### src/rtl/imem_fetch_ctrl.sv
// imem_fetch_ctrl: instruction-fetch controller for the RV32I core.
// It reads the combinational, word-addressed instruction ROM and buffers the
// fetched words in a small prefetch queue. Decode takes the head of that queue
// over a valid/ready handshake. A redirect flushes the queue and restarts
// fetch at a new PC.
//
// Optional feature: define IMEM_FETCH_ALIGN_CHK_EN to trap misaligned redirect
// targets in a FAULT state. When it is undefined, redirect_pc[1:0] is ignored.
//
// Ports
//   clk, reset                  clock; synchronous active-high reset
//   fetch_en                    allow new fetches (the queue drains regardless)
//   mem_addr, mem_req           ROM address (= fetch_pc), fetch issued this cycle
//   mem_rdata                   ROM data for mem_addr, same cycle
//   inst_valid/data/pc          queue head presented to decode
//   inst_ready                  decode accepts the head
//   redirect_valid/redirect_pc  flush and restart fetch at redirect_pc
//   fetch_fault                 misaligned redirect seen (macro builds only)
module imem_fetch_ctrl #(
  parameter logic [31:0] RESET_PC = 32'h0000_0000,
  parameter int          QDEPTH   = 2
) (
  input  logic        clk,
  input  logic        reset,
  input  logic        fetch_en,
  output logic [31:0] mem_addr,
  output logic        mem_req,
  input  logic [31:0] mem_rdata,
  output logic        inst_valid,
  output logic [31:0] inst_data,
  output logic [31:0] inst_pc,
  input  logic        inst_ready,
  input  logic        redirect_valid,
  input  logic [31:0] redirect_pc,
  output logic        fetch_fault
);

  localparam int PW = $clog2(QDEPTH);

  typedef struct packed {
    logic [31:0] pc;
    logic [31:0] inst;
  } qent_t;

`ifdef IMEM_FETCH_ALIGN_CHK_EN
  typedef enum logic {RUN = 1'b0, FAULT = 1'b1} state_t;
`else
  typedef enum logic {RUN = 1'b0} state_t;
`endif

  state_t        state_q, state_d;
  logic [31:0]   fetch_pc;
  qent_t         q [QDEPTH];
  logic [PW-1:0] rptr, wptr;
  logic [PW:0]   cnt;
  logic          pop, push;
  logic [31:0]   tgt_pc;

  assign pop        = inst_valid & inst_ready;
  // A pop in this cycle frees a slot, so a full queue can still accept a push.
  assign push       = (state_q == RUN) & fetch_en & ~redirect_valid &
                      ((cnt < (PW+1)'(QDEPTH)) | pop);
  assign mem_req    = push & ~reset;
  assign mem_addr   = fetch_pc;
  assign tgt_pc     = {redirect_pc[31:2], 2'b00};

  // Head outputs are taken only from queue registers. There is no path from mem_rdata.
  assign inst_valid = (cnt != '0);
  assign inst_data  = q[rptr].inst;
  assign inst_pc    = q[rptr].pc;

`ifdef IMEM_FETCH_ALIGN_CHK_EN
  assign fetch_fault = (state_q == FAULT);

  always_comb begin
    state_d = state_q;
    if (redirect_valid)
      state_d = (redirect_pc[1:0] != 2'b00) ? FAULT : RUN;
  end
`else
  logic unused_rpc_lsb;
  assign unused_rpc_lsb = ^redirect_pc[1:0];
  assign fetch_fault    = 1'b0;

  always_comb begin
    state_d = RUN;
  end
`endif

  always_ff @(posedge clk) begin
    if (reset) state_q <= RUN;
    else       state_q <= state_d;
  end

  always_ff @(posedge clk) begin
    if (reset) begin
      fetch_pc <= RESET_PC;
      rptr     <= '0;
      wptr     <= '0;
      cnt      <= '0;
      for (int i = 0; i < QDEPTH; i++) q[i] <= '0;
    end else if (redirect_valid) begin
      // A flush drops every entry. An entry popped in this cycle is the older
      // instruction, and decode squashes it.
      fetch_pc <= tgt_pc;
      rptr     <= '0;
      wptr     <= '0;
      cnt      <= '0;
    end else begin
      if (push) begin
        q[wptr]  <= '{pc: fetch_pc, inst: mem_rdata};
        wptr     <= wptr + 1'b1;
        fetch_pc <= fetch_pc + 32'd4;
      end
      if (pop) rptr <= rptr + 1'b1;
      cnt <= cnt + {{PW{1'b0}}, push} - {{PW{1'b0}}, pop};
    end
  end

endmodule

### config.mk
export PLATFORM = ihp-sg13g2
export DESIGN_NAME = imem_fetch_ctrl
export DESIGN_NICKNAME = d
export VERILOG_FILES = /design/src/rtl/imem_fetch_ctrl.sv
export SDC_FILE = /design/constraint.sdc
export NUM_CORES = 1
export LEC_CHECK = 0
export CORE_MARGIN = 22
export CORE_UTILIZATION = 65
export DETAILED_ROUTE_END_ITERATION = 8
export DONT_BUFFER_PORTS = 1
export PLACE_DENSITY = 0.89
export SLEW_MARGIN = 20
export SYNTH_ARGS = -nofsm -noshare
export SYNTH_HDL_FRONTEND = slang
export SYNTH_SLANG_ARGS = --single-unit
### constraint.sdc
create_clock -name clk -period 2 [get_ports clk]
set_input_delay 0.4 -clock clk [delete_from_list [all_inputs] [get_ports clk]]
set_output_delay 0.4 -clock clk [all_outputs]
set_load 0.01 [all_outputs]
==> run_results.csv <==
group,metric,value,unit
die,dieHeight,194,um
routing,drt_iter0_drc,411,
synthesis,synthCells,930,
routing,metal3_length,13300,um
critical_path,crit_type,"flip-flop to output port",
die,die_w,194,um
power,p_per_area,481,nW/um2
die,fp.coreArea,22100,um2
global_routing,grt_pass1_vias,6468,
die,ios,168,
routing,wl_per_cell,26.7,um
die,n_tap_cell,0,
synthesis,syn-mean-instance-area,15.7,um2
cts,cts_setup_buffers,0,
placed_design,dpl_cell_area,15500,um2
run_status,failed_checks,"max-fanout violations",
routing,via_count,6607,
critical_path,critPathMaxFanout,8,
job,max-cap-violations,0,
timing,max_freq,0.550,GHz
synthesis,synth_area_leaders,"dfrbpq_1, nand2_1, o21ai_1",
min_path,hold_start,"reset",
timing,period_share,90.9,%
critical_path,crit_arrival,1.42,ns
finish,layout-drive-gt1-share,6.33,%
global_routing,grt_pass1_wl,46200,um
synthesis,synth_most_common_cell,"nand2_1",
timing,drv_fanout,1,
critical_path,endpoint_kind,"output port",
synthesis,synth_seq_cells,159,
routing,wl_metal2,16200,um
critical_path,start_kind,"flip-flop",
min_path,hold_class,"input port to flip-flop",
cts,cts-root-buf,"buf_8",
cts,cts-hold-fix-buffers,0,
timing,rsz0062_at_grt,"no",
synthesis,yosysWarnings,1,
critical_path,critPathRequiredTime,1.60,ns
cts,clkLatencyLatePin,0.37,ns
finish,antenna_cells,0,
run_status,status,"finished, violations left",
finish,final_net_count,1223,
global_routing,track_usage,11.0,%
timing,clock-skew-final,0.00384,ns
routing,drcViolationCount,0,
die,start_util,66.3,%
synthesis,yosysTopAreaCellShare,53.2,%
finish,final_area,17100,um2
die,row_count,39,
die,die-area,37700,um2
cts,h-tree-depth,5,
power,ir_worst_vdd,6.06,mV
cts,clockBufferDepth,3,
timing,post-route-min-period,1.82,ns
routing,postRouteAntennaNets,0,
finish,area_growth,16.6,%
critical_path,reg2reg_from,"mem_addr[3]$_SDFFE_PP0P_",
synthesis,ys_types,38,
finish,num-fill-cells,905,
routing,drtPass1Iterations,4,
routing,routed_wl,30800,um
timing,slew_headroom,85.7,%
placed_design,io_buffers,0,
global_routing,overflow,0,
synthesis,yosys-top-cells-count,"nand2_1, o21ai_1, dfrbpq_1, inv_1, buf_1",
power,p_leak,425,nW
synthesis,synthFlopType,"dfrbpq_1",
cts,path_clk_slew,0.03,ns
timing,worst_pin_slew,0.358,ns
cts,cts_buffers,49,
routing,vias_per_cell,5.73,
placed_design,hpwl,23100,um
synthesis,synth.cell_area,14600,um2
cts,cts_sinks,159,
timing,finalSetupViolations,0,
placed_design,gp_congestion,0.576,
cts,ctsResizeCount,0,
cts,cts_tree,"built",
timing,finalHoldViolCount,0,
global_routing,grt_max_degree,21,
timing,final.setup.tns,0,ns
synthesis,yosysSeqAreaShare,53.2,%
timing,maxSlewViolCount,0,
routing,metal4_length,1280,um
global_routing,antenna_found_initial,0,
synthesis,synth_largest_area_cell,"dfrbpq_1",
## metrics by stage
step / power [W] / util (%) / std cells / worst slack [ns] / hold slack [ns]
2_1_floorplan: 0.00475 / - / 1092 / 0.606 / 0.272
3_3_place_gp: 0.00480 / 70.4 / 1103 / 0.340 / 0.281
3_5_place_dp: 0.00481 / 70.4 / 1103 / 0.323 / 0.285
4_1_cts: 0.00822 / 77.3 / 1153 / 0.164 / 0.0763
5_1_grt: 0.00841 / 77.3 / 1153 / 0.0463 / 0.0635
6_report: 0.00820 / 77.3 / 1153 / 0.181 / 0.0872
## registers in the layout, indices dropped and copies added, names as in the netlist, named ones only
signal and cells:
mem_addr 30, wptr 1, q 124, rptr 1
cnt 2
## report_power, final
group	switching (W)	total, W	internal [W]
combinational	0.000207	0.000288	0.0000816
sequential	0.0000727	0.00450	0.00443
clock	0.00104	0.00341	0.00237
total	0.00132	0.00820	0.00688
## critical path, stage by stage (launching register included)
cell	delay [ns]
dfrbpq_1	0.34
buf_1	0.21
buf_1	0.15
buf_1	0.17
nand2_1	0.09
o21ai_1	0.09
## logic make-up (layout without fill, tap and decap cells)
logic type,Yosys count,in the layout,synth area share [%]
flip-flops,159,159,53.2
multiplexers,1,1,0.124
other,2,164,0.0992
AO/OA/AOI/OAI,244,244,15.2
XOR/XNOR,28,28,2.78
AND/OR/NAND/NOR,347,347,19.0
buffers and inverters,149,210,9.50
## cell type report
type	instances	area [um2]	area share, %
Clock buffer	49	1500	8.82
Sequential cell	159	7790	45.7
Timing Repair Buffer	91	744	4.36
Tie cell	164	1190	6.98
Multi-Input combinational cell	620	5440	31.9
Inverter	69	383	2.24
Clock inverter	1	5.44	0.0319
## cells in the final DEF (no fill, tap or decap), types with 2 or more instances in the layout
cell,instances
inv_1,68
nor4_1,5
nor2_1,8
buf_2,6
o21ai_1,212
tielo,5
nor2b_1,4
nand4_1,15
a221oi_1,2
and2_1,9
nor3_2,7
nor3_1,3
tiehi,159
nand2b_1,3
or2_1,2
a21oi_1,27
nand3b_1,2
dfrbpq_1,159
buf_8,37
nand2_1,272
nand3_1,8
a22oi_1,2
buf_1,80
nor4_2,2
xnor2_1,15
and3_1,3
buf_16,16
xor2_1,13
## layer usage
layer | part of all wire [%] | up-vias | track usage, %
Metal5 | 0 | - | 0
Metal4 | 4.2 | 0 | 0.302
Metal3 | 43 | 209 | 16.7
Metal2 | 53 | 2962 | 28.4
Metal1 | - | 3436 | -
## worst paths after layout
kind | end | depth (start not counted) | slack (ns)
worst min register to register | q[1][44]$_SDFFCE_PN0P_ | 2 | 0.29
worst min-delay path | mem_addr[10]$_SDFFE_PP0P_ | 1 | 0.09
worst max register to register | mem_addr[29]$_SDFFE_PP0P_ | 6 | 0.42
worst max-delay path | inst_data[23] | 5 | 0.18
Note: power is estimated with default switching activity, not from simulation.
